This design was run with a modified .lib file in place of the original IHP SG13G2 PDK's. Gate delays, capacitances and power were changed (see the excerpt below), so these are not the results of the original IHP SG13G2. The PDK's .lef, .gds and wire RC files are unchanged.

===== config.mk =====
export PLATFORM = ihp-sg13g2
export DESIGN_NAME = hostctrl_cmd_master_flat
export DESIGN_NICKNAME = d
export VERILOG_FILES = /design/src/rtl/hostctrl_cmd_master_if.sv /design/src/rtl/hostctrl_cmd_master.sv /design/src/flat_wrapper.sv
export SDC_FILE = /design/constraint.sdc
export NUM_CORES = 1
export LEC_CHECK = 0
export BUFFER_PORTS_ARGS = -buffer_cell sg13g2_buf_2
export CORE_MARGIN = 20
export CORE_UTILIZATION = 41
export DETAILED_ROUTE_END_ITERATION = 16
export GPL_ROUTABILITY_DRIVEN = 0
export LIB_FILES = /design/modified/sg13g2_stdcell_typ_1p20V_25C.lib
export PLACE_DENSITY = 0.87
export SLEW_MARGIN = 5
export SYNTH_ARGS = -nofsm -noshare
export SYNTH_HDL_FRONTEND = slang
export SYNTH_SLANG_ARGS = --single-unit

===== constraint.sdc =====
create_clock -name clk -period 0.8 [get_ports clk]
set_clock_uncertainty 0.05 [all_clocks]
set_input_delay 0.16 -clock clk [delete_from_list [all_inputs] [get_ports clk]]
set_output_delay 0.16 -clock clk [all_outputs]
set_load 0.02 [all_outputs]

===== src/rtl/hostctrl_cmd_master_if.sv =====
// hostctrl_cmd_master_if: command/response channels plus the hostCtrl AXI4 bus.
// master modport is the command master's view; slave is the environment's view.
interface hostctrl_cmd_master_if #(
  parameter int DATA_WIDTH = 32,
  parameter int ADDR_WIDTH = 16,
  parameter int STRB_WIDTH = DATA_WIDTH/8,
  parameter int ID_WIDTH   = 8
);
  logic                  cmd_valid;
  logic                  cmd_ready;
  logic                  cmd_write;
  logic [ADDR_WIDTH-1:0] cmd_addr;
  logic [DATA_WIDTH-1:0] cmd_wdata;
  logic [STRB_WIDTH-1:0] cmd_wstrb;

  logic                  resp_valid;
  logic                  resp_ready;
  logic                  resp_write;
  logic [DATA_WIDTH-1:0] resp_rdata;
  logic [1:0]            resp_code;

  logic [ID_WIDTH-1:0]   awid;
  logic [ADDR_WIDTH-1:0] awaddr;
  logic [7:0]            awlen;
  logic [2:0]            awsize;
  logic [1:0]            awburst;
  logic                  awlock;
  logic [3:0]            awcache;
  logic [2:0]            awprot;
  logic                  awvalid;
  logic                  awready;

  logic [DATA_WIDTH-1:0] wdata;
  logic [STRB_WIDTH-1:0] wstrb;
  logic                  wlast;
  logic                  wvalid;
  logic                  wready;

  logic [ID_WIDTH-1:0]   bid;
  logic [1:0]            bresp;
  logic                  bvalid;
  logic                  bready;

  logic [ID_WIDTH-1:0]   arid;
  logic [ADDR_WIDTH-1:0] araddr;
  logic [7:0]            arlen;
  logic [2:0]            arsize;
  logic [1:0]            arburst;
  logic                  arlock;
  logic [3:0]            arcache;
  logic [2:0]            arprot;
  logic                  arvalid;
  logic                  arready;

  logic [ID_WIDTH-1:0]   rid;
  logic [DATA_WIDTH-1:0] rdata;
  logic [1:0]            rresp;
  logic                  rlast;
  logic                  rvalid;
  logic                  rready;

  modport master (
    input  cmd_valid, cmd_write, cmd_addr, cmd_wdata, cmd_wstrb,
    output cmd_ready,
    output resp_valid, resp_write, resp_rdata, resp_code,
    input  resp_ready,
    output awid, awaddr, awlen, awsize, awburst, awlock, awcache, awprot,
    output awvalid,
    input  awready,
    output wdata, wstrb, wlast, wvalid,
    input  wready,
    input  bid, bresp, bvalid,
    output bready,
    output arid, araddr, arlen, arsize, arburst, arlock, arcache, arprot,
    output arvalid,
    input  arready,
    input  rid, rdata, rresp, rlast, rvalid,
    output rready
  );

  modport slave (
    output cmd_valid, cmd_write, cmd_addr, cmd_wdata, cmd_wstrb,
    input  cmd_ready,
    input  resp_valid, resp_write, resp_rdata, resp_code,
    output resp_ready,
    input  awid, awaddr, awlen, awsize, awburst, awlock, awcache, awprot,
    input  awvalid,
    output awready,
    input  wdata, wstrb, wlast, wvalid,
    output wready,
    output bid, bresp, bvalid,
    input  bready,
    input  arid, araddr, arlen, arsize, arburst, arlock, arcache, arprot,
    input  arvalid,
    output arready,
    output rid, rdata, rresp, rlast, rvalid,
    input  rready
  );
endinterface


===== src/rtl/hostctrl_cmd_master.sv =====
// hostctrl_cmd_master: one-at-a-time single-beat AXI4 register master.
// Optional HOSTCTRL_CMD_MASTER_RSP_CHECK_EN flags bad bid/rid/rlast as SLVERR.
module hostctrl_cmd_master #(
  parameter int DATA_WIDTH = 32,
  parameter int ADDR_WIDTH = 16,
  parameter int STRB_WIDTH = DATA_WIDTH/8,
  parameter int ID_WIDTH   = 8,
  parameter logic [ID_WIDTH-1:0] ID_VALUE = '0
) (
  input logic                  clk,
  input logic                  rst,
  hostctrl_cmd_master_if.master bus
);
  localparam logic [2:0] SIZE = 3'($clog2(STRB_WIDTH));

  typedef enum logic [2:0] {
    IDLE, WR, WR_B, RD_A, RD_R, RESP
  } state_t;

  state_t state, state_n;

  logic aw_done, aw_done_n;
  logic w_done, w_done_n;
  logic live;
  logic write_q;
  logic [ADDR_WIDTH-1:0] addr_q;
  logic [DATA_WIDTH-1:0] wdata_q;
  logic [STRB_WIDTH-1:0] wstrb_q;
  logic [DATA_WIDTH-1:0] rdata_q, rdata_n;
  logic [1:0] code_q, code_n;
  logic cmd_ready_q, awvalid_q, wvalid_q;
  logic bready_q, arvalid_q, rready_q, resp_valid_q;
  logic cmd_hs, aw_hs, w_hs, b_hs, ar_hs, r_hs, resp_hs;
  logic [1:0] b_code, r_code;

  assign cmd_hs  = bus.cmd_valid & cmd_ready_q;
  assign aw_hs   = awvalid_q & bus.awready;
  assign w_hs    = wvalid_q & bus.wready;
  assign b_hs    = bready_q & bus.bvalid;
  assign ar_hs   = arvalid_q & bus.arready;
  assign r_hs    = rready_q & bus.rvalid;
  assign resp_hs = resp_valid_q & bus.resp_ready;

`ifdef HOSTCTRL_CMD_MASTER_RSP_CHECK_EN
  assign b_code = (bus.bid != ID_VALUE) ? 2'b10 : bus.bresp;
  assign r_code = (bus.rid != ID_VALUE || !bus.rlast) ?
                  2'b10 : bus.rresp;
`else
  logic unused_rsp;
  assign unused_rsp = ^{bus.bid, bus.rid, bus.rlast};
  assign b_code = bus.bresp;
  assign r_code = bus.rresp;
`endif

  always_ff @(posedge clk or negedge rst) begin
    if (!rst) state <= IDLE;
    else      state <= state_n;
  end

  always_comb begin
    state_n   = state;
    aw_done_n = aw_done;
    w_done_n  = w_done;
    rdata_n   = rdata_q;
    code_n    = code_q;
    unique case (state)
      IDLE: if (cmd_hs) state_n = bus.cmd_write ? WR : RD_A;
      WR: begin
        aw_done_n = aw_done | aw_hs;
        w_done_n  = w_done | w_hs;
        if (aw_done_n && w_done_n) begin
          state_n   = WR_B;
          aw_done_n = 1'b0;
          w_done_n  = 1'b0;
        end
      end
      WR_B: if (b_hs) begin
        state_n = RESP;
        code_n  = b_code;
        rdata_n = '0;
      end
      RD_A: if (ar_hs) state_n = RD_R;
      RD_R: if (r_hs) begin
        state_n = RESP;
        code_n  = r_code;
        rdata_n = bus.rdata;
      end
      RESP: if (resp_hs) state_n = IDLE;
      default: state_n = IDLE;
    endcase
  end

  // Every handshake output is registered from the next state.
  always_ff @(posedge clk or negedge rst) begin
    if (!rst) begin
      aw_done      <= 1'b0;
      w_done       <= 1'b0;
      live         <= 1'b0;
      write_q      <= 1'b0;
      addr_q       <= '0;
      wdata_q      <= '0;
      wstrb_q      <= '0;
      rdata_q      <= '0;
      code_q       <= '0;
      cmd_ready_q  <= 1'b0;
      awvalid_q    <= 1'b0;
      wvalid_q     <= 1'b0;
      bready_q     <= 1'b0;
      arvalid_q    <= 1'b0;
      rready_q     <= 1'b0;
      resp_valid_q <= 1'b0;
    end else begin
      aw_done      <= aw_done_n;
      w_done       <= w_done_n;
      live         <= 1'b1;
      rdata_q      <= rdata_n;
      code_q       <= code_n;
      cmd_ready_q  <= state_n == IDLE;
      awvalid_q    <= state_n == WR && !aw_done_n;
      wvalid_q     <= state_n == WR && !w_done_n;
      bready_q     <= state_n == WR_B;
      arvalid_q    <= state_n == RD_A;
      rready_q     <= state_n == RD_R;
      resp_valid_q <= state_n == RESP;
      if (cmd_hs) begin
        write_q <= bus.cmd_write;
        addr_q  <= bus.cmd_addr;
        wdata_q <= bus.cmd_wdata;
        wstrb_q <= bus.cmd_wstrb;
      end
    end
  end

  assign bus.cmd_ready  = cmd_ready_q;
  assign bus.resp_valid = resp_valid_q;
  assign bus.resp_write = write_q;
  assign bus.resp_rdata = rdata_q;
  assign bus.resp_code  = code_q;

  // Constant fields read as 0 while in reset.
  assign bus.awid    = live ? ID_VALUE : '0;
  assign bus.awaddr  = addr_q;
  assign bus.awlen   = '0;
  assign bus.awsize  = live ? SIZE : '0;
  assign bus.awburst = live ? 2'b01 : 2'b00;
  assign bus.awlock  = 1'b0;
  assign bus.awcache = '0;
  assign bus.awprot  = '0;
  assign bus.awvalid = awvalid_q;

  assign bus.wdata  = wdata_q;
  assign bus.wstrb  = wstrb_q;
  assign bus.wlast  = live;
  assign bus.wvalid = wvalid_q;
  assign bus.bready = bready_q;

  assign bus.arid    = live ? ID_VALUE : '0;
  assign bus.araddr  = addr_q;
  assign bus.arlen   = '0;
  assign bus.arsize  = live ? SIZE : '0;
  assign bus.arburst = live ? 2'b01 : 2'b00;
  assign bus.arlock  = 1'b0;
  assign bus.arcache = '0;
  assign bus.arprot  = '0;
  assign bus.arvalid = arvalid_q;
  assign bus.rready  = rready_q;
endmodule


===== src/flat_wrapper.sv =====
// flat-port wrapper written by rule: the top's interface ports become plain ports
module hostctrl_cmd_master_flat 
#(
  parameter int DATA_WIDTH = 32,
  parameter int ADDR_WIDTH = 16,
  parameter int STRB_WIDTH = DATA_WIDTH/8,
  parameter int ID_WIDTH   = 8,
  parameter logic [ID_WIDTH-1:0] ID_VALUE = '0
)
  (clk, rst, bus_cmd_valid, bus_cmd_write, bus_cmd_addr, bus_cmd_wdata, bus_cmd_wstrb, bus_cmd_ready, bus_resp_valid, bus_resp_write, bus_resp_rdata, bus_resp_code, bus_resp_ready, bus_awid, bus_awaddr, bus_awlen, bus_awsize, bus_awburst, bus_awlock, bus_awcache, bus_awprot, bus_awvalid, bus_awready, bus_wdata, bus_wstrb, bus_wlast, bus_wvalid, bus_wready, bus_bid, bus_bresp, bus_bvalid, bus_bready, bus_arid, bus_araddr, bus_arlen, bus_arsize, bus_arburst, bus_arlock, bus_arcache, bus_arprot, bus_arvalid, bus_arready, bus_rid, bus_rdata, bus_rresp, bus_rlast, bus_rvalid, bus_rready);
  hostctrl_cmd_master_if #(.DATA_WIDTH(DATA_WIDTH), .ADDR_WIDTH(ADDR_WIDTH), .STRB_WIDTH(STRB_WIDTH), .ID_WIDTH(ID_WIDTH)) bus_i ();
  input logic clk;
  input logic rst;
  input wire logic [$bits(bus_i.cmd_valid)-1:0] bus_cmd_valid;
  input wire logic [$bits(bus_i.cmd_write)-1:0] bus_cmd_write;
  input wire logic [$bits(bus_i.cmd_addr)-1:0] bus_cmd_addr;
  input wire logic [$bits(bus_i.cmd_wdata)-1:0] bus_cmd_wdata;
  input wire logic [$bits(bus_i.cmd_wstrb)-1:0] bus_cmd_wstrb;
  output wire logic [$bits(bus_i.cmd_ready)-1:0] bus_cmd_ready;
  output wire logic [$bits(bus_i.resp_valid)-1:0] bus_resp_valid;
  output wire logic [$bits(bus_i.resp_write)-1:0] bus_resp_write;
  output wire logic [$bits(bus_i.resp_rdata)-1:0] bus_resp_rdata;
  output wire logic [$bits(bus_i.resp_code)-1:0] bus_resp_code;
  input wire logic [$bits(bus_i.resp_ready)-1:0] bus_resp_ready;
  output wire logic [$bits(bus_i.awid)-1:0] bus_awid;
  output wire logic [$bits(bus_i.awaddr)-1:0] bus_awaddr;
  output wire logic [$bits(bus_i.awlen)-1:0] bus_awlen;
  output wire logic [$bits(bus_i.awsize)-1:0] bus_awsize;
  output wire logic [$bits(bus_i.awburst)-1:0] bus_awburst;
  output wire logic [$bits(bus_i.awlock)-1:0] bus_awlock;
  output wire logic [$bits(bus_i.awcache)-1:0] bus_awcache;
  output wire logic [$bits(bus_i.awprot)-1:0] bus_awprot;
  output wire logic [$bits(bus_i.awvalid)-1:0] bus_awvalid;
  input wire logic [$bits(bus_i.awready)-1:0] bus_awready;
  output wire logic [$bits(bus_i.wdata)-1:0] bus_wdata;
  output wire logic [$bits(bus_i.wstrb)-1:0] bus_wstrb;
  output wire logic [$bits(bus_i.wlast)-1:0] bus_wlast;
  output wire logic [$bits(bus_i.wvalid)-1:0] bus_wvalid;
  input wire logic [$bits(bus_i.wready)-1:0] bus_wready;
  input wire logic [$bits(bus_i.bid)-1:0] bus_bid;
  input wire logic [$bits(bus_i.bresp)-1:0] bus_bresp;
  input wire logic [$bits(bus_i.bvalid)-1:0] bus_bvalid;
  output wire logic [$bits(bus_i.bready)-1:0] bus_bready;
  output wire logic [$bits(bus_i.arid)-1:0] bus_arid;
  output wire logic [$bits(bus_i.araddr)-1:0] bus_araddr;
  output wire logic [$bits(bus_i.arlen)-1:0] bus_arlen;
  output wire logic [$bits(bus_i.arsize)-1:0] bus_arsize;
  output wire logic [$bits(bus_i.arburst)-1:0] bus_arburst;
  output wire logic [$bits(bus_i.arlock)-1:0] bus_arlock;
  output wire logic [$bits(bus_i.arcache)-1:0] bus_arcache;
  output wire logic [$bits(bus_i.arprot)-1:0] bus_arprot;
  output wire logic [$bits(bus_i.arvalid)-1:0] bus_arvalid;
  input wire logic [$bits(bus_i.arready)-1:0] bus_arready;
  input wire logic [$bits(bus_i.rid)-1:0] bus_rid;
  input wire logic [$bits(bus_i.rdata)-1:0] bus_rdata;
  input wire logic [$bits(bus_i.rresp)-1:0] bus_rresp;
  input wire logic [$bits(bus_i.rlast)-1:0] bus_rlast;
  input wire logic [$bits(bus_i.rvalid)-1:0] bus_rvalid;
  output wire logic [$bits(bus_i.rready)-1:0] bus_rready;
  assign bus_i.cmd_valid = bus_cmd_valid;
  assign bus_i.cmd_write = bus_cmd_write;
  assign bus_i.cmd_addr = bus_cmd_addr;
  assign bus_i.cmd_wdata = bus_cmd_wdata;
  assign bus_i.cmd_wstrb = bus_cmd_wstrb;
  assign bus_cmd_ready = bus_i.cmd_ready;
  assign bus_resp_valid = bus_i.resp_valid;
  assign bus_resp_write = bus_i.resp_write;
  assign bus_resp_rdata = bus_i.resp_rdata;
  assign bus_resp_code = bus_i.resp_code;
  assign bus_i.resp_ready = bus_resp_ready;
  assign bus_awid = bus_i.awid;
  assign bus_awaddr = bus_i.awaddr;
  assign bus_awlen = bus_i.awlen;
  assign bus_awsize = bus_i.awsize;
  assign bus_awburst = bus_i.awburst;
  assign bus_awlock = bus_i.awlock;
  assign bus_awcache = bus_i.awcache;
  assign bus_awprot = bus_i.awprot;
  assign bus_awvalid = bus_i.awvalid;
  assign bus_i.awready = bus_awready;
  assign bus_wdata = bus_i.wdata;
  assign bus_wstrb = bus_i.wstrb;
  assign bus_wlast = bus_i.wlast;
  assign bus_wvalid = bus_i.wvalid;
  assign bus_i.wready = bus_wready;
  assign bus_i.bid = bus_bid;
  assign bus_i.bresp = bus_bresp;
  assign bus_i.bvalid = bus_bvalid;
  assign bus_bready = bus_i.bready;
  assign bus_arid = bus_i.arid;
  assign bus_araddr = bus_i.araddr;
  assign bus_arlen = bus_i.arlen;
  assign bus_arsize = bus_i.arsize;
  assign bus_arburst = bus_i.arburst;
  assign bus_arlock = bus_i.arlock;
  assign bus_arcache = bus_i.arcache;
  assign bus_arprot = bus_i.arprot;
  assign bus_arvalid = bus_i.arvalid;
  assign bus_i.arready = bus_arready;
  assign bus_i.rid = bus_rid;
  assign bus_i.rdata = bus_rdata;
  assign bus_i.rresp = bus_rresp;
  assign bus_i.rlast = bus_rlast;
  assign bus_i.rvalid = bus_rvalid;
  assign bus_rready = bus_i.rready;
  hostctrl_cmd_master #(.DATA_WIDTH(DATA_WIDTH), .ADDR_WIDTH(ADDR_WIDTH), .STRB_WIDTH(STRB_WIDTH), .ID_WIDTH(ID_WIDTH), .ID_VALUE(ID_VALUE)) u_core (.clk(clk), .rst(rst), .bus(bus_i));
endmodule

===== ihp-sg13g2_excerpts/config.mk =====
# From ihp-sg13g2/config.mk (excerpt)
# The design's config.mk overrides what is set with ?=.
export DONT_USE_CELLS += \
sg13g2_lgcp_1 \
sg13g2_sighold \
sg13g2_slgcp_1 \
sg13g2_dfrbp_2
export MIN_ROUTING_LAYER    ?= Metal2
export MAX_ROUTING_LAYER    ?= Metal5

===== ihp-sg13g2_excerpts/tech.lef =====
# From ihp-sg13g2/lef/sg13g2_tech.lef (excerpt)
LAYER Metal2
  TYPE ROUTING ;
  DIRECTION VERTICAL ;
  PITCH 0.48 ;
  WIDTH 0.20 ;
END Metal2
LAYER Metal3
  TYPE ROUTING ;
  DIRECTION HORIZONTAL ;
  PITCH 0.42 ;
  WIDTH 0.20 ;
END Metal3
LAYER Metal4
  TYPE ROUTING ;
  DIRECTION VERTICAL ;
  PITCH 0.48 ;
  WIDTH 0.20 ;
END Metal4
LAYER Metal5
  TYPE ROUTING ;
  DIRECTION HORIZONTAL ;
  PITCH 0.42 ;
  WIDTH 0.20 ;
END Metal5
# From ihp-sg13g2/lef/sg13g2_stdcell.lef (excerpt)
SITE CoreSite
  CLASS CORE ;
  SIZE 0.48 BY 3.78 ;
END CoreSite

===== ihp-sg13g2_excerpts/setRC.tcl =====
# From ihp-sg13g2/setRC.tcl (excerpt)
# kohm/um and pF/um, for estimates until the routed wires are extracted.
set_layer_rc -layer Metal2 -resistance 2.53519E-03 -capacitance 1.69121E-04
set_layer_rc -layer Metal3 -resistance 1.54329E-03 -capacitance 1.82832E-04
set_layer_rc -layer Metal4 -resistance 6.31424E-04 -capacitance 1.66454E-04
set_layer_rc -layer Metal5 -resistance 6.84051E-04 -capacitance 8.57431E-05
set_wire_rc -signal -resistance 2.07259E-03 -capacitance 1.73072E-04
set_wire_rc -clock -resistance 2.48603E-03 -capacitance 1.44812E-04

===== ihp-sg13g2_excerpts/modified/cells.lib =====
/* modified .lib: these are not the original PDK's values */
/* Excerpt of the modified library that the flow read. It holds, for a selection of cell families,
   the type with the most instances after synthesis of run 1. Some cells of the worst setup path
   after synthesis of run 1 are included. Delay tables are given for some arcs of that path, cut to
   the rows and columns near its slews and loads. Where several tables fit an arc's edges, the
   slowest sets its delay; tables that set no delay on this path are left out. Further tables are
   examples, with their first few index points only. Everything else is left out. */
/* /design/modified/sg13g2_stdcell_typ_1p20V_25C.lib (modified) */
library (sg13g2_stdcell_typ_1p20V_25C) {
  delay_model : table_lookup;
  capacitive_load_unit (1,pf);
  leakage_power_unit : "1pW";
  time_unit : "1ns";
  voltage_unit : "1V";
  input_threshold_pct_fall : 50;
  input_threshold_pct_rise : 50;
  nom_voltage : 1.2;
  output_threshold_pct_fall : 50;
  output_threshold_pct_rise : 50;
  slew_lower_threshold_pct_fall : 20;
  slew_lower_threshold_pct_rise : 20;
  slew_upper_threshold_pct_fall : 80;
  slew_upper_threshold_pct_rise : 80;
  power_lut_template (POWER_7x7ds1) {
    variable_1 : input_transition_time;
    variable_2 : total_output_net_capacitance;
  }
  lu_table_template (TIMING_DELAY_7x7ds1) {
    variable_1 : input_net_transition;
    variable_2 : total_output_net_capacitance;
  }
  power_lut_template (passive_POWER_7x1ds1) {
    variable_1 : input_transition_time;
  }
  cell (sg13g2_a21o_2) {
    area : 14.5152;
    pin (X) {
      direction : "output";
      function : "((A1*A2)+B1)";
      max_capacitance : 0.6;
      timing () {
        related_pin : "B1";
        timing_sense : positive_unate;
        timing_type : combinational;
        when : "(A1 * !A2)";
        cell_rise (TIMING_DELAY_7x7ds1) {
          index_1 ("0.0966, 0.174, 0.3294");
          index_2 ("0.001, 0.0468");
          values ( \
            "0.0604299, 0.107942", \
            "0.0757101, 0.125189", \
            "0.0974948, 0.150701" \
          );
        }
      }
    }
    pin (A1) {
      direction : "input";
      capacitance : 0.00359443;
      rise_capacitance : 0.00355215;
      fall_capacitance : 0.00363671;
    }
    pin (A2) {
      direction : "input";
      capacitance : 0.00358655;
      rise_capacitance : 0.00362012;
      fall_capacitance : 0.00355298;
    }
    pin (B1) {
      direction : "input";
      capacitance : 0.00340818;
      rise_capacitance : 0.00346613;
      fall_capacitance : 0.00335022;
    }
  }
  cell (sg13g2_a21oi_1) {
    area : 9.072;
    cell_leakage_power : 159.123;
    pin (Y) {
      direction : "output";
      function : "!((A1*A2)+B1)";
      max_capacitance : 0.3;
    }
    pin (A1) {
      direction : "input";
      capacitance : 0.00373726;
      rise_capacitance : 0.00370254;
      fall_capacitance : 0.00377198;
    }
    pin (A2) {
      direction : "input";
      capacitance : 0.00378137;
      rise_capacitance : 0.00383882;
      fall_capacitance : 0.00372392;
    }
    pin (B1) {
      direction : "input";
      capacitance : 0.00356908;
      rise_capacitance : 0.00365651;
      fall_capacitance : 0.00348166;
    }
  }
  cell (sg13g2_and2_1) {
    area : 9.072;
    cell_leakage_power : 315.127;
    pin (X) {
      direction : "output";
      function : "(A*B)";
      max_capacitance : 0.3;
      timing () {
        related_pin : "A";
        timing_sense : positive_unate;
        timing_type : combinational;
        cell_rise (TIMING_DELAY_7x7ds1) {
          index_1 ("0.0186, 0.0966, 0.174");
          index_2 ("0.001, 0.0234");
          values ( \
            "0.0450823, 0.0918558", \
            "0.0669713, 0.114407", \
            "0.0813355, 0.129333" \
          );
        }
      }
    }
    pin (A) {
      direction : "input";
      capacitance : 0.0029748;
      rise_capacitance : 0.00297691;
      fall_capacitance : 0.00297267;
    }
    pin (B) {
      direction : "input";
      capacitance : 0.00296726;
      rise_capacitance : 0.00302971;
      fall_capacitance : 0.00290481;
    }
  }
  cell (sg13g2_buf_1) {
    area : 7.2576;
    cell_leakage_power : 290.134;
    pin (X) {
      direction : "output";
      function : "A";
      max_capacitance : 0.3;
      internal_power () {
        related_pin : "A";
        rise_power (POWER_7x7ds1) {
          index_1 ("0.0186, 0.0966, 0.174");
          index_2 ("0.001, 0.0234");
          values ( \
            "0.00742875, 0.00796175", \
            "0.00707597, 0.00751284", \
            "0.00712535, 0.00744584" \
          );
        }
      }
    }
    pin (A) {
      direction : "input";
      capacitance : 0.00190125;
      rise_capacitance : 0.00192589;
      fall_capacitance : 0.0018766;
    }
  }
  cell (sg13g2_buf_8) {
    area : 23.5872;
    pin (X) {
      direction : "output";
      function : "A";
      max_capacitance : 2.4;
      timing () {
        related_pin : "A";
        timing_sense : positive_unate;
        timing_type : combinational;
        cell_rise (TIMING_DELAY_7x7ds1) {
          index_1 ("0.0186, 0.0966, 0.174");
          index_2 ("0.001, 0.1872");
          values ( \
            "0.0407854, 0.093959", \
            "0.0683853, 0.122417", \
            "0.0863415, 0.141807" \
          );
        }
      }
    }
    pin (A) {
      direction : "input";
      capacitance : 0.00719526;
      rise_capacitance : 0.00731543;
      fall_capacitance : 0.00707508;
    }
  }
  cell (sg13g2_dfrbpq_1) {
    area : 48.9888;
    cell_leakage_power : 872.982;
    pin (Q) {
      direction : "output";
      function : "IQ";
      max_capacitance : 0.3;
      timing () {
        related_pin : "CLK";
        timing_sense : non_unate;
        timing_type : rising_edge;
        cell_rise (TIMING_DELAY_7x7ds1) {
          index_1 ("0.0186, 0.0966, 0.174");
          index_2 ("0.001, 0.0234");
          values ( \
            "0.134428, 0.190538", \
            "0.166739, 0.223344", \
            "0.188815, 0.245315" \
          );
        }
      }
    }
    pin (CLK) {
      direction : "input";
      capacitance : 0.00296356;
      rise_capacitance : 0.0031772;
      fall_capacitance : 0.0027143;
      internal_power () {
        rise_power (passive_POWER_7x1ds1) {
          index_1 ("0.0186, 0.0966, 0.174");
          values ( \
            "0.0193319, 0.0186559, 0.0187021" \
          );
        }
      }
    }
    pin (D) {
      direction : "input";
      capacitance : 0.00151899;
      rise_capacitance : 0.0015082;
      fall_capacitance : 0.0015298;
    }
    pin (RESET_B) {
      direction : "input";
      capacitance : 0.00544273;
      rise_capacitance : 0.00545335;
      fall_capacitance : 0.00543387;
    }
    ff (IQ,IQN) {
      clear : "RESET_B'";
      clocked_on : "CLK";
      next_state : "D";
    }
  }
  cell (sg13g2_inv_1) {
    area : 5.4432;
    cell_leakage_power : 109.626;
    pin (Y) {
      direction : "output";
      function : "!(A)";
      max_capacitance : 0.3;
      timing () {
        related_pin : "A";
        timing_sense : negative_unate;
        timing_type : combinational;
        cell_rise (TIMING_DELAY_7x7ds1) {
          index_1 ("0.0186, 0.0966, 0.174");
          index_2 ("0.001, 0.0234");
          values ( \
            "0.0133671, 0.055183", \
            "0.0258917, 0.0827964", \
            "0.0321485, 0.10467" \
          );
        }
      }
    }
    pin (A) {
      direction : "input";
      capacitance : 0.00329757;
      rise_capacitance : 0.00335708;
      fall_capacitance : 0.00323807;
    }
  }
  cell (sg13g2_mux2_1) {
    area : 18.144;
    cell_leakage_power : 325.167;
    pin (X) {
      direction : "output";
      function : "(!S*A0)+(S*A1)";
      max_capacitance : 0.3;
      timing () {
        related_pin : "A0";
        timing_sense : positive_unate;
        timing_type : combinational;
        cell_rise (TIMING_DELAY_7x7ds1) {
          index_1 ("0.0186, 0.0966, 0.174");
          index_2 ("0.001, 0.0234");
          values ( \
            "0.0489904, 0.092782", \
            "0.0710123, 0.11501", \
            "0.0859981, 0.13055" \
          );
        }
      }
      internal_power () {
        related_pin : "S";
        rise_power (POWER_7x7ds1) {
          index_1 ("0.0186, 0.0966");
          index_2 ("0.001, 0.0234, 0.039");
          values ( \
            "0.0124352, 0.0129566, 0.0129943", \
            "0.01231, 0.012805, 0.012885" \
          );
        }
      }
    }
    pin (A0) {
      direction : "input";
      capacitance : 0.00342008;
      rise_capacitance : 0.0034723;
      fall_capacitance : 0.00336784;
    }
    pin (A1) {
      direction : "input";
      capacitance : 0.00354807;
      rise_capacitance : 0.00360009;
      fall_capacitance : 0.00349605;
    }
    pin (S) {
      direction : "input";
      capacitance : 0.00621188;
      rise_capacitance : 0.00626881;
      fall_capacitance : 0.00615496;
    }
  }
  cell (sg13g2_nand2_1) {
    area : 7.2576;
    pin (Y) {
      direction : "output";
      function : "!(A*B)";
      max_capacitance : 0.3;
      timing () {
        related_pin : "A";
        timing_sense : negative_unate;
        timing_type : combinational;
        cell_fall (TIMING_DELAY_7x7ds1) {
          index_1 ("0.0186, 0.0966");
          index_2 ("0.001, 0.0234");
          values ( \
            "0.0352747, 0.145246", \
            "0.0619295, 0.193751" \
          );
        }
      }
    }
    pin (A) {
      direction : "input";
      capacitance : 0.00285707;
      rise_capacitance : 0.00289836;
      fall_capacitance : 0.00281578;
    }
    pin (B) {
      direction : "input";
      capacitance : 0.00294834;
      rise_capacitance : 0.00306507;
      fall_capacitance : 0.0028316;
    }
  }
  cell (sg13g2_nand3_1) {
    area : 9.072;
    cell_leakage_power : 236.271;
    pin (Y) {
      direction : "output";
      function : "!(A*B*C)";
      max_capacitance : 0.3;
      timing () {
        related_pin : "C";
        timing_sense : negative_unate;
        timing_type : combinational;
        cell_fall (TIMING_DELAY_7x7ds1) {
          index_1 ("0.0186, 0.0966");
          index_2 ("0.001, 0.0234");
          values ( \
            "0.0668668, 0.22524", \
            "0.0969847, 0.261803" \
          );
        }
      }
    }
    pin (A) {
      direction : "input";
      capacitance : 0.00285097;
      rise_capacitance : 0.00288658;
      fall_capacitance : 0.00281536;
    }
    pin (B) {
      direction : "input";
      capacitance : 0.0029794;
      rise_capacitance : 0.00308376;
      fall_capacitance : 0.00287503;
    }
    pin (C) {
      direction : "input";
      capacitance : 0.00294938;
      rise_capacitance : 0.00306925;
      fall_capacitance : 0.00282951;
    }
  }
  cell (sg13g2_nor2_1) {
    area : 7.2576;
    cell_leakage_power : 126.044;
    pin (Y) {
      direction : "output";
      function : "!(A+B)";
      max_capacitance : 0.3;
    }
    pin (A) {
      direction : "input";
      capacitance : 0.00291905;
      rise_capacitance : 0.00289169;
      fall_capacitance : 0.00294641;
    }
    pin (B) {
      direction : "input";
      capacitance : 0.0028023;
      rise_capacitance : 0.00287306;
      fall_capacitance : 0.00273153;
    }
  }
  cell (sg13g2_nor3_2) {
    area : 16.3296;
    pin (Y) {
      direction : "output";
      function : "!(A+B+C)";
      max_capacitance : 0.6;
      timing () {
        related_pin : "B";
        timing_sense : negative_unate;
        timing_type : combinational;
        cell_rise (TIMING_DELAY_7x7ds1) {
          index_1 ("0.0186, 0.0966");
          index_2 ("0.001, 0.0468");
          values ( \
            "0.0679324, 0.282865", \
            "0.0937058, 0.313412" \
          );
        }
      }
    }
    pin (A) {
      direction : "input";
      capacitance : 0.0055293;
      rise_capacitance : 0.00546615;
      fall_capacitance : 0.00559245;
    }
    pin (B) {
      direction : "input";
      capacitance : 0.00552173;
      rise_capacitance : 0.00552014;
      fall_capacitance : 0.0055233;
    }
    pin (C) {
      direction : "input";
      capacitance : 0.00534898;
      rise_capacitance : 0.00551342;
      fall_capacitance : 0.00518452;
    }
  }
  cell (sg13g2_o21ai_1) {
    area : 9.072;
    cell_leakage_power : 297.604;
    pin (Y) {
      direction : "output";
      function : "!((A1+A2)*B1)";
      max_capacitance : 0.3;
      timing () {
        related_pin : "B1";
        timing_sense : negative_unate;
        timing_type : combinational;
        when : "(!A1 * A2)";
        cell_rise (TIMING_DELAY_7x7ds1) {
          index_1 ("0.0186, 0.0966, 0.174");
          index_2 ("0.001, 0.0234");
          values ( \
            "0.0201827, 0.0799745", \
            "0.0384938, 0.113387", \
            "0.0481345, 0.141257" \
          );
        }
      }
    }
    pin (A1) {
      direction : "input";
      capacitance : 0.00343898;
      rise_capacitance : 0.00353346;
      fall_capacitance : 0.0033445;
    }
    pin (A2) {
      direction : "input";
      capacitance : 0.00340741;
      rise_capacitance : 0.00359809;
      fall_capacitance : 0.00321673;
    }
    pin (B1) {
      direction : "input";
      capacitance : 0.00327382;
      rise_capacitance : 0.00336561;
      fall_capacitance : 0.00318203;
    }
  }
  cell (sg13g2_or2_1) {
    area : 9.072;
    cell_leakage_power : 151.661;
    pin (X) {
      direction : "output";
      function : "(A+B)";
      max_capacitance : 0.3;
      timing () {
        related_pin : "A";
        timing_sense : positive_unate;
        timing_type : combinational;
        cell_rise (TIMING_DELAY_7x7ds1) {
          index_1 ("0.0186, 0.0966, 0.174");
          index_2 ("0.001, 0.0234");
          values ( \
            "0.0394567, 0.0856387", \
            "0.0654713, 0.11202", \
            "0.0822479, 0.129405" \
          );
        }
      }
    }
    pin (A) {
      direction : "input";
      capacitance : 0.00234531;
      rise_capacitance : 0.00233634;
      fall_capacitance : 0.00235428;
    }
    pin (B) {
      direction : "input";
      capacitance : 0.00218226;
      rise_capacitance : 0.00223151;
      fall_capacitance : 0.00213301;
    }
  }
  cell (sg13g2_tiehi) {
    area : 7.2576;
    cell_leakage_power : 157.359;
    pin (L_HI) {
      direction : "output";
      function : "1";
    }
  }
}

# results with the modified .lib
# Use of the excerpt's cells after synthesis of run 1
# lib_cell n area_um2
set synth_cell_usage {}
lappend synth_cell_usage {dfrbpq_1 100 4898.9}
lappend synth_cell_usage {buf_1 83 602.4}
lappend synth_cell_usage {mux2_1 57 1034.2}
lappend synth_cell_usage {inv_1 36 196.0}
lappend synth_cell_usage {nand3_1 33 299.4}
lappend synth_cell_usage {o21ai_1 32 290.3}
lappend synth_cell_usage {a21oi_1 10 90.7}
lappend synth_cell_usage {nor2_1 7 50.8}
lappend synth_cell_usage {and2_1 4 36.3}
lappend synth_cell_usage {buf_8 3 70.8}
lappend synth_cell_usage {or2_1 3 27.2}
lappend synth_cell_usage {nand2_1 3 21.8}
lappend synth_cell_usage {nor3_2 1 16.3}
lappend synth_cell_usage {a21o_2 1 14.5}
lappend synth_cell_usage {tiehi 1 7.3}
lappend synth_cell_usage {{types not in the excerpt (14)} 23 299.4}
lappend synth_cell_usage {total 397 7956.1}

# Slew, load and delay along the worst setup path after synthesis of run 1
# No wires, ideal clock.
dict set report synth_path_start {
  path_type {reg2reg}
  launch_clock_arrival_ns 0.0000
}
# lib_cell pins edge_in_out in_slew_ns load_pF cell_delay_ns out_arrival_ns
set synth_path_arcs {}
lappend synth_path_arcs {dfrbpq_1 {CLK to Q} {rise to rise} 0.0000 0.0229 0.1815 0.1815}
lappend synth_path_arcs {nand2_1 {A to Y} {rise to fall} 0.0870 0.0093 0.1065 0.2880}
lappend synth_path_arcs {nor3_2 {B to Y} {fall to rise} 0.0870 0.0108 0.1372 0.4252}
lappend synth_path_arcs {a21o_2 {B1 to X} {rise to rise} 0.1138 0.0138 0.0772 0.5024}
lappend synth_path_arcs {buf_8 {A to X} {rise to rise} 0.0298 0.0397 0.0558 0.5582}
lappend synth_path_arcs {buf_16 {A to X} {rise to rise} 0.0245 0.0307 0.0472 0.6054}
lappend synth_path_arcs {nand3_1 {C to Y} {rise to fall} 0.0160 0.0032 0.0813 0.6867}
lappend synth_path_arcs {o21ai_1 {B1 to Y} {fall to rise} 0.0699 0.0015 0.0338 0.7205}
dict set report synth_capture {
  arrival_time_ns 0.7205
  t_required_ns 0.6440
  slack_ns -0.0765
}

# results with the modified .lib
==> impl_metrics.ini, run 1 <==
[synthesis]
synth.cell_area_um2 = 7960
synth-simple-area-share = 0.0753
synth_area_leader_cell = dfrbpq_1
synth_xor_area_frac = 0
synthMuxAreaShare = 0.130
synth_comb_area_leader = multiplexers
synth_cells = 397
yosysSeqAreaShare = 0.616
ys_types = 29
yosysMostFrequentCell = dfrbpq_1
ys_ff_latch = 100
synth_warnings = 1
synth.avg_cell_area_um2 = 20.0
synth_compound_area_frac = 0.0534
synth-main-ff-cell = dfrbpq_1
synth_top_cells_by_count = dfrbpq_1 (100), buf_1 (83), mux2_1 (57), inv_1 (36), nand3_1 (33)
yosys-top-cells-area = dfrbpq_1 (62%), mux2_1 (13%), buf_1 (7.6%)
yosysTopAreaCellShare = 0.616

[clocking]
cts_buffers = 17
cts_buffer_depth = 2
root_buffer = buf_8
cts.reportedPaths.clkPinSlew_ns = 0.02
h-tree-depth = 4
cts_hold_buf = 0
clock_latency_ns = 0.19
cts_tree = built
cts_sinks = 100

[timing]
drv_fanout = 1
post-route-min-period_ns = 0.927
drv_slew = 0
maxSlewHeadroom = 0.928
worst_pin_slew_ns = 0.180
hold_viol = 0
rsz0062_at_grt = true
period_share = 1.16
timing.fmax_ghz = 1.08
fin_ws_ns = -0.127
finalSetupViolCount = 42
holdWs_ns = 0.0511
setup_tns_ns = -2.79

[place]
port_buffers = 212
dpl.cell_count = 656
preCtsSetupSlack_ns = -0.172
hpwlAfterDp_um = 16900
placed_area_um2 = 10200

[worst_hold_path]
hp-class = input pin to flop

[global_route]
grt_pass1_vias = 3834
grt_overflow = 0
antenna_found_initial = 0
grt_max_degree = 17
track_usage = 0.0843
grt_pass1_wl_um = 29400

[pwr]
clkPwrFrac = 0.181
finalPower_mw = 33.3
p_int_mw = 26.8
peakVddDrop_mv = 36.8
share_seq_of_total_power = 0.555
p_sw_mw = 6.49
p_comb_frac = 0.263
sw_frac_of_total = 0.195
leakage_nw = 1460
p_per_area_nw_per_um2 = 2860

[drt]
drc = 0
totalWireLength_um = 21200
routed_via_density = 5.19
drt_iter0_markers = 175
post_drt_wl_per_cell_um = 30.2
antenna_left = 0
num_vias = 3632
drtPass1Iterations = 4

[cells_and_area]
nFillCells = 872
diodes = 0
syn2layout_area_growth_pct = 46.1
multi_input_area_um2 = 2130
regArea_um2 = 4900
instances_no_fill = 700
final_util = 0.616
num-nets-final = 805
design_area_um2 = 11600
drive_above_1_share = 0.439

[critical_path]
crit_top_cell = buf_2
crit_family = simple AND/OR/NAND/NOR gates
critPathLaunchType = flop
reg2reg_slack_ns = -0.13
slowest_stage = dfrbpq_1
max_stage_delay_ns = 0.15
path_buf_inv = 4
worst_ep_required_time_ns = 0.83
crit_chain = buf_4 > nand3b_1 > buf_2 > inv_1 > nor3_2 > nand3_1 > buf_2 > nor2_1
endpoint_kind = flop
crit_type = flop to flop
worstPathArrival_ns = 0.96
crit_path_max_fanout = 6

[run_status]
violations = fanout limit, setup timing
status = finished, violations left

[die]
tap_cells = 0
design.portCount = 284
coreArea_um2 = 18900
num_rows = 36
die_w_um = 179
initial_core_util = 0.421
die-area_um2 = 32100
fp.dieH_um = 179

[run]
cap_violations = 0
-- flip-flops by register name, summed over array words and instances, names as in the netlist --
name / cells
u_core.bus.resp_write: 1
u_core.bus.araddr: 16
u_core.bus.bready: 1
u_core.bus.rready: 1
u_core.bus.wdata: 32
u_core.bus.wlast: 1
u_core.bus.resp_code: 2
u_core.bus.arvalid: 1
u_core.state: 3
u_core.bus.awvalid: 1
u_core.bus.resp_valid: 1
u_core.bus.cmd_ready: 1
u_core.bus.wstrb: 4
u_core.bus.resp_rdata: 32
u_core.bus.wvalid: 1
u_core.w_done: 1
u_core.aw_done: 1
-- routing by layer --
| layer | global-route usage | wire length (µm) |
|---|---|---|
| Metal2 | 0.201 | 10500 |
| Metal3 | 0.141 | 10100 |
| Metal4 | 0.00157 | 554 |
| Metal5 | 0 | 0 |
-- path summary, 6_finish.rpt --
check / cells past startpoint / startpoint / endpoint
setup reg to reg: 8 / u_core.state[2]$_DFF_PN0_ / u_core.bus.cmd_ready$_DFF_PN0_
min in group asynchronous: 1 / rst / u_core.bus.resp_rdata[12]$_DFFE_PN0P_
hold reg to reg: 2 / u_core.bus.resp_rdata[0]$_DFFE_PN0P_ / u_core.bus.resp_rdata[0]$_DFFE_PN0P_
max in group asynchronous: 3 / rst / u_core.bus.wvalid$_DFF_PN0_
setup / recovery: 8 / u_core.state[2]$_DFF_PN0_ / u_core.bus.cmd_ready$_DFF_PN0_
hold / removal: 2 / bus_cmd_wdata[19] / u_core.bus.wdata[19]$_DFFE_PN0P_
-- cells in the final DEF (no fill, tap or decap), types with 3 or more instances in the layout --
cell,instances
a21oi_1,6
a21oi_2,4
and2_1,3
buf_1,57
buf_16,21
buf_2,239
buf_4,16
buf_8,10
dfrbpq_1,98
inv_1,36
mux2_1,57
nand2_2,3
nand3_1,33
nor2_1,4
nor2_2,3
o21ai_1,32
or2_1,3
tielo,54
-- power by group through the flow --
stage          Sequential (mW)  Combinational, mW  Clock, mW
4_1_cts                   18.5               8.45       6.09
3_5_place_dp              18.5               8.05          0
3_3_place_gp              18.4               7.90          0
2_1_floorplan             19.6               3.46          0
6_report                  18.5               8.76       6.02
5_1_grt                   18.6               9.25       6.27
-- repair_timing --
action / in CTS / in global routing
resized for setup: 37 / 23
pin swaps: 26 / 19
setup endpoints to repair: 74 / 88
hold endpoints to repair: 0 / 0
setup buffers: 7 / 9
-- worst register-to-register path: cells and delay by family (launching register included) --
family,cells,stage delay [ns]
simple gates,4,0.36
buf+inv,4,0.26
flops,1,0.15
-- cell families (layout without fill, tap and decap cells) --
group	count (synthesis)	in the layout
compound gates	45	45
buf+inv	129	379
flops	100	100
mux	57	57
other cells	2	55
simple gates	64	64
-- layout make-up --
class,count,area share
multi-input cells,166,0.183
repair buffers,314,0.265
tie cells,55,0.0343
flip-flops and latches,100,0.422
inverters,36,0.0169
clock buffers,29,0.0794
Note: power is estimated with default switching activity, not from simulation.
==> inputs of run 2 (changes only) <==
==> constraint.sdc (replaced) <==
create_clock -name clk -period 0.8 [get_ports clk]
set_clock_uncertainty 0.05 [all_clocks]
set_input_delay 0.12 -clock clk [delete_from_list [all_inputs] [get_ports clk]]
set_output_delay 0.12 -clock clk [all_outputs]
set_load 0.02 [all_outputs]
# results with the modified .lib
==> run 2 against run 1 <==
The flow still finishes with violations (fanout limit, setup timing). Critical endpoint is now u_core.bus.resp_rdata[2]$_DFFE_PN0P_. Non-clock buffer count up 29. Sequential cell count unchanged. Register-to-register slack worse by 0.02 ns. Largest cell class unchanged.
==> impl_metrics.ini, run 2 (same netlist as run 1, synthesis figures left out) <==
[critical_path]
crit_path_max_fanout = 6
slowest_stage = dfrbpq_1
worstPathArrival_ns = 0.98
path_buf_inv = 3
crit_top_cell = buf_8
endpoint_kind = flop
worst_ep_required_time_ns = 0.83
critPathLaunchType = flop
crit_chain = nand2b_2 > nor3_2 > a21o_2 > buf_8 > buf_1 > buf_8 > nand3_1 > o21ai_1
max_stage_delay_ns = 0.15
crit_type = flop to flop
crit_family = simple AND/OR/NAND/NOR gates

[drt]
wl_metal2_um = 11800
drc = 0
wl_metal3_um = 10700
wl_metal4_um = 698
antenna_left = 0
drtPass1Iterations = 5
post_drt_wl_per_cell_um = 31.7
num_vias = 3839
drt_iter0_markers = 214
routed_via_density = 5.24
totalWireLength_um = 23200

[pwr]
p_per_area_nw_per_um2 = 2790
peakVddDrop_mv = 25.8
leakage_nw = 1410

[timing]
maxSlewHeadroom = 0.940
timing.fmax_ghz = 1.06
period_share = 1.18
rsz0062_at_grt = true
drv_slew = 0
drv_fanout = 1
post-route-min-period_ns = 0.948
fin_ws_ns = -0.148
finalSetupViolCount = 44
worst_pin_slew_ns = 0.151
hold_viol = 0
setup_tns_ns = -3.77

[cells_and_area]
syn2layout_area_growth_pct = 51.2
mostFrequentLayoutCells = buf_2 (248), dfrbpq_1 (98), buf_1 (59)
diodes = 0
instances_no_fill = 732
drive_above_1_share = 0.433
layout_commonest_cell = buf_2
num-nets-final = 834
nFillCells = 841

[run_status]
violations = fanout limit, setup timing
status = finished, violations left

[clocking]
cts_sinks = 100
h-tree-depth = 4
cts_buffers = 17
root_buffer = buf_8
clock_latency_ns = 0.19
cts_buffer_depth = 2
cts_tree = built
cts.reportedPaths.clkPinSlew_ns = 0.02

[global_route]
track_usage = 0.0865
grt_overflow = 0
grt_pass1_wl_um = 30200
grtUsagemetal4 = 0
antenna_found_initial = 0
use_metal2 = 0.210
grt_max_degree = 17
metal3_usage = 0.143
top_usage_layer = Metal2
grt_pass1_vias = 3822

[place]
hpwlAfterDp_um = 17300
dpl.cell_count = 665
port_buffers = 212

[die]
num_rows = 36
design.portCount = 284
initial_core_util = 0.421
die_w_um = 179
coreArea_um2 = 18900
fp.dieH_um = 179
tap_cells = 0
die-area_um2 = 32100

[run]
cap_violations = 0

[worst_hold_path]
hp-class = input pin to flop
==> run 2: changes by cell type in the layout (fill, tap and decap cells not counted), moves of 2 or more <==
| cell | before | now |
|---|---|---|
| buf_1 | 57 | 59 |
| buf_2 | 239 | 248 |
| dlygate4sd3_1 | 0 | 21 |
| inv_1 | 36 | 34 |
| inv_2 | 0 | 2 |
| nor2_1 | 4 | 2 |
| nor2_2 | 3 | 5 |
==> run 2: worst reg2reg max path, stage delays in order, from the launching register on <==
cell and delay [ns]:
dfrbpq_1 0.15, nand2b_2 0.13, nor3_2 0.12, a21o_2 0.10
buf_8 0.07, buf_1 0.06, buf_8 0.05, nand3_1 0.09
o21ai_1 0.04
==> run 2: layer usage <==
metal   share of wire  vias up
Metal5              0        -
Metal1              -     1928
Metal4          0.030        0
Metal3           0.46      115
Metal2           0.51     1796
==> run 2: timing repair <==
item                                   in CTS  in global routing
setup endpoints to repair                  67                 83
gates resized for setup                    46                 21
endpoints found under the hold margin       1                 20
pin swaps                                  27                  4
hold buffers                                1                 20
setup buffers                              11                  6
==> run 2: power breakdown <==
group	switching (mW)	internal (mW)
registers	0.985	17.6
logic	4.21	4.72
clock network	1.52	4.61
total	6.71	26.9
==> run 2: final cells by class <==
type / instances / area, µm² / area share
clock buffers: 32 / 945 / 0.0786
inverters: 36 / 200 / 0.0166
multi-input cells: 166 / 2120 / 0.176
flip-flops and latches: 100 / 4900 / 0.408
tie cells: 55 / 399 / 0.0332
repair buffers: 343 / 3470 / 0.288
==> run 2: per-stage QoR <==
stage | util | power, mW | hold slack [ns] | setup WS, ns | cell area [µm²]
final | 0.637 | 33.6 | 0.0178 | -0.148 | 12000
after global routing | 0.637 | 34.5 | 0.00193 | -0.193 | 12000
after CTS | 0.614 | 33.4 | 0.00305 | -0.0941 | 11600
after detailed placement | 0.542 | 26.7 | 0.182 | -0.175 | 10200
after global placement | 0.542 | 26.4 | 0.182 | -0.0781 | 10200
after floorplan | - | 23.1 | 0.153 | -0.0681 | 8350
==> run 2: final timing paths <==
check | cells after the start | start | endpoint | slack (ns)
worst max-delay path | 8 | u_core.state[2]$_DFF_PN0_ | u_core.bus.resp_rdata[2]$_DFFE_PN0P_ | -0.15
worst min-delay path | 2 | bus_cmd_addr[6] | u_core.bus.araddr[6]$_DFFE_PN0P_ | 0.02
worst max register to register | 8 | u_core.state[2]$_DFF_PN0_ | u_core.bus.resp_rdata[2]$_DFFE_PN0P_ | -0.15
worst min register to register | 2 | u_core.bus.resp_rdata[7]$_DFFE_PN0P_ | u_core.bus.resp_rdata[7]$_DFFE_PN0P_ | 0.19
max in group asynchronous | 3 | rst | u_core.bus.wdata[29]$_DFFE_PN0P_ | 0.32
min in group asynchronous | 2 | rst | u_core.bus.wdata[16]$_DFFE_PN0P_ | 0.15
==> inputs of run 3 (changes only) <==
- CORE_ASPECT_RATIO: not set -> 1.2
# results with the modified .lib
==> run 3 against run 2 <==
The flow still finishes with violations (fanout limit, setup timing). Worst setup slack better by 0.012 ns. Via count decreased by 5.3%. Final cell count decreased by 2.3%. Routed wire length down 8.6%. Sequential share of layout area rose by 0.86 points. Die area is 0.15% higher. Cell area down 2.0%. Highest routed layer unchanged.
==> impl_metrics.ini, run 3 (same netlist as run 1, synthesis figures left out) <==
[critical_path]
reg2reg_from = u_core.state[2]$_DFF_PN0_
path_buf_inv = 2
worst_ep_required_time_ns = 0.82
critPathLaunchType = flop
worstPathArrival_ns = 0.96
crit_start = u_core.state[2]$_DFF_PN0_
crit_path_max_fanout = 5
crit_chain = nand2b_2 > nor3_2 > a21o_2 > buf_2 > buf_8 > nand3_1 > o21ai_1
crit_family = simple AND/OR/NAND/NOR gates
max_stage_delay_ns = 0.15
crit_type = flop to flop
slowest_stage = dfrbpq_2
endpoint_kind = flop

[timing]
period_share = 1.17
post-route-min-period_ns = 0.935
rsz0062_at_grt = true
drv_slew = 0
timing.fmax_ghz = 1.07
finalSetupViolCount = 42
setup_tns_ns = -3.87
fin_ws_ns = -0.135
hold_viol = 0
worst_pin_slew_ns = 0.188
holdWs_ns = 0.0152
drv_fanout = 1
maxSlewHeadroom = 0.925

[die]
die-area_um2 = 32200
coreArea_um2 = 18700
design.portCount = 284
die_w_um = 167
initial_core_util = 0.426
tap_cells = 0
fp.dieH_um = 193
num_rows = 39

[drt]
post_drt_wl_per_cell_um = 29.7
drt_iter0_markers = 171
wl_metal4_um = 409
routed_via_density = 5.09
wl_metal2_um = 10900
totalWireLength_um = 21200
num_vias = 3636
wl_metal3_um = 9970
drc = 0
drtPass1Iterations = 4
antenna_left = 0

[cells_and_area]
multi_input_area_um2 = 2130
diodes = 0
layout_commonest_cell = buf_2
mostFrequentLayoutCells = buf_2 (239), dfrbpq_1 (97), buf_1 (58)
nFillCells = 860
num-nets-final = 820
regArea_um2 = 4900
syn2layout_area_growth_pct = 48.1
drive_above_1_share = 0.436

[pwr]
p_per_area_nw_per_um2 = 2820
peakVddDrop_mv = 36.1
finalPower_mw = 33.2
leakage_nw = 1400

[clocking]
cts_tree = built
cts.reportedPaths.clkPinSlew_ns = 0.02
cts_sinks = 100
root_buffer = buf_8
cts_buffers = 17
h-tree-depth = 4
cts_buffer_depth = 2
clock_latency_ns = 0.19

[place]
hpwlAfterDp_um = 16600
port_buffers = 212

[global_route]
grt_max_degree = 17
grt_pass1_wl_um = 29500
antenna_found_initial = 0
grt_overflow = 0
track_usage = 0.0838
grt_pass1_vias = 3832

[run_status]
violations = fanout limit, setup timing
status = finished, violations left

[worst_hold_path]
hp-class = input pin to flop
hold_start = bus_cmd_wdata[1]

[run]
cap_violations = 0
run 3: changes by cell type in the layout (fill, tap and decap cells not counted), sizes merged:
| cell | change |
|---|---|
| buf | -8 |
| dlygate4sd3 | -9 |
run 3: report_power, final:
group	internal [mW]	switching (mW)	total [mW]
sequential	17.6	0.896	18.5
clock	4.56	1.43	5.99
combinational	4.71	4.07	8.78
total	26.8	6.39	33.2
run 3: path summary, 6_finish.rpt:
kind,endpoint,slack [ns],cells after the start
worst max-delay path,u_core.bus.resp_rdata[3]$_DFFE_PN0P_,-0.14,7
worst min-delay path,u_core.bus.wdata[1]$_DFFE_PN0P_,0.02,2
worst max register to register,u_core.bus.resp_rdata[3]$_DFFE_PN0P_,-0.14,7
worst min register to register,u_core.bus.resp_rdata[12]$_DFFE_PN0P_,0.19,2
max in group asynchronous,u_core.bus.resp_rdata[3]$_DFFE_PN0P_,0.35,3
min in group asynchronous,u_core.bus.wdata[24]$_DFFE_PN0P_,0.19,2
run 3: cell type report:
| type | count | share of cell area |
|---|---|---|
| clock buffers | 29 | 0.0784 |
| repair buffers | 329 | 0.274 |
| multi-input cells | 166 | 0.181 |
| flip-flops and latches | 100 | 0.416 |
| tie cells | 55 | 0.0339 |
| inverters | 36 | 0.0168 |
run 3: timing repair:
action,in CTS,in global routing
resized for setup,41,25
hold endpoints to repair,7,5
setup endpoints to repair,54,80
pin swaps,17,20
hold buffers,7,5
setup buffers,15,11
run 3: metal layers:
layer | track usage | share of wire
Metal4 | 0.00199 | 0.019
Metal3 | 0.141 | 0.47
Metal5 | 0 | 0
Metal2 | 0.199 | 0.51
run 3: through the flow:
step / setup WS (ns) / area, µm² / instances / utilization
2_1_floorplan: -0.0681 / 8350 / 450 / -
3_3_place_gp: -0.0749 / 10100 / 651 / 0.542
3_5_place_dp: -0.118 / 10100 / 651 / 0.542
4_1_cts: -0.103 / 11500 / 700 / 0.616
5_1_grt: -0.198 / 11800 / 715 / 0.631
6_report: -0.135 / 11800 / 715 / 0.631
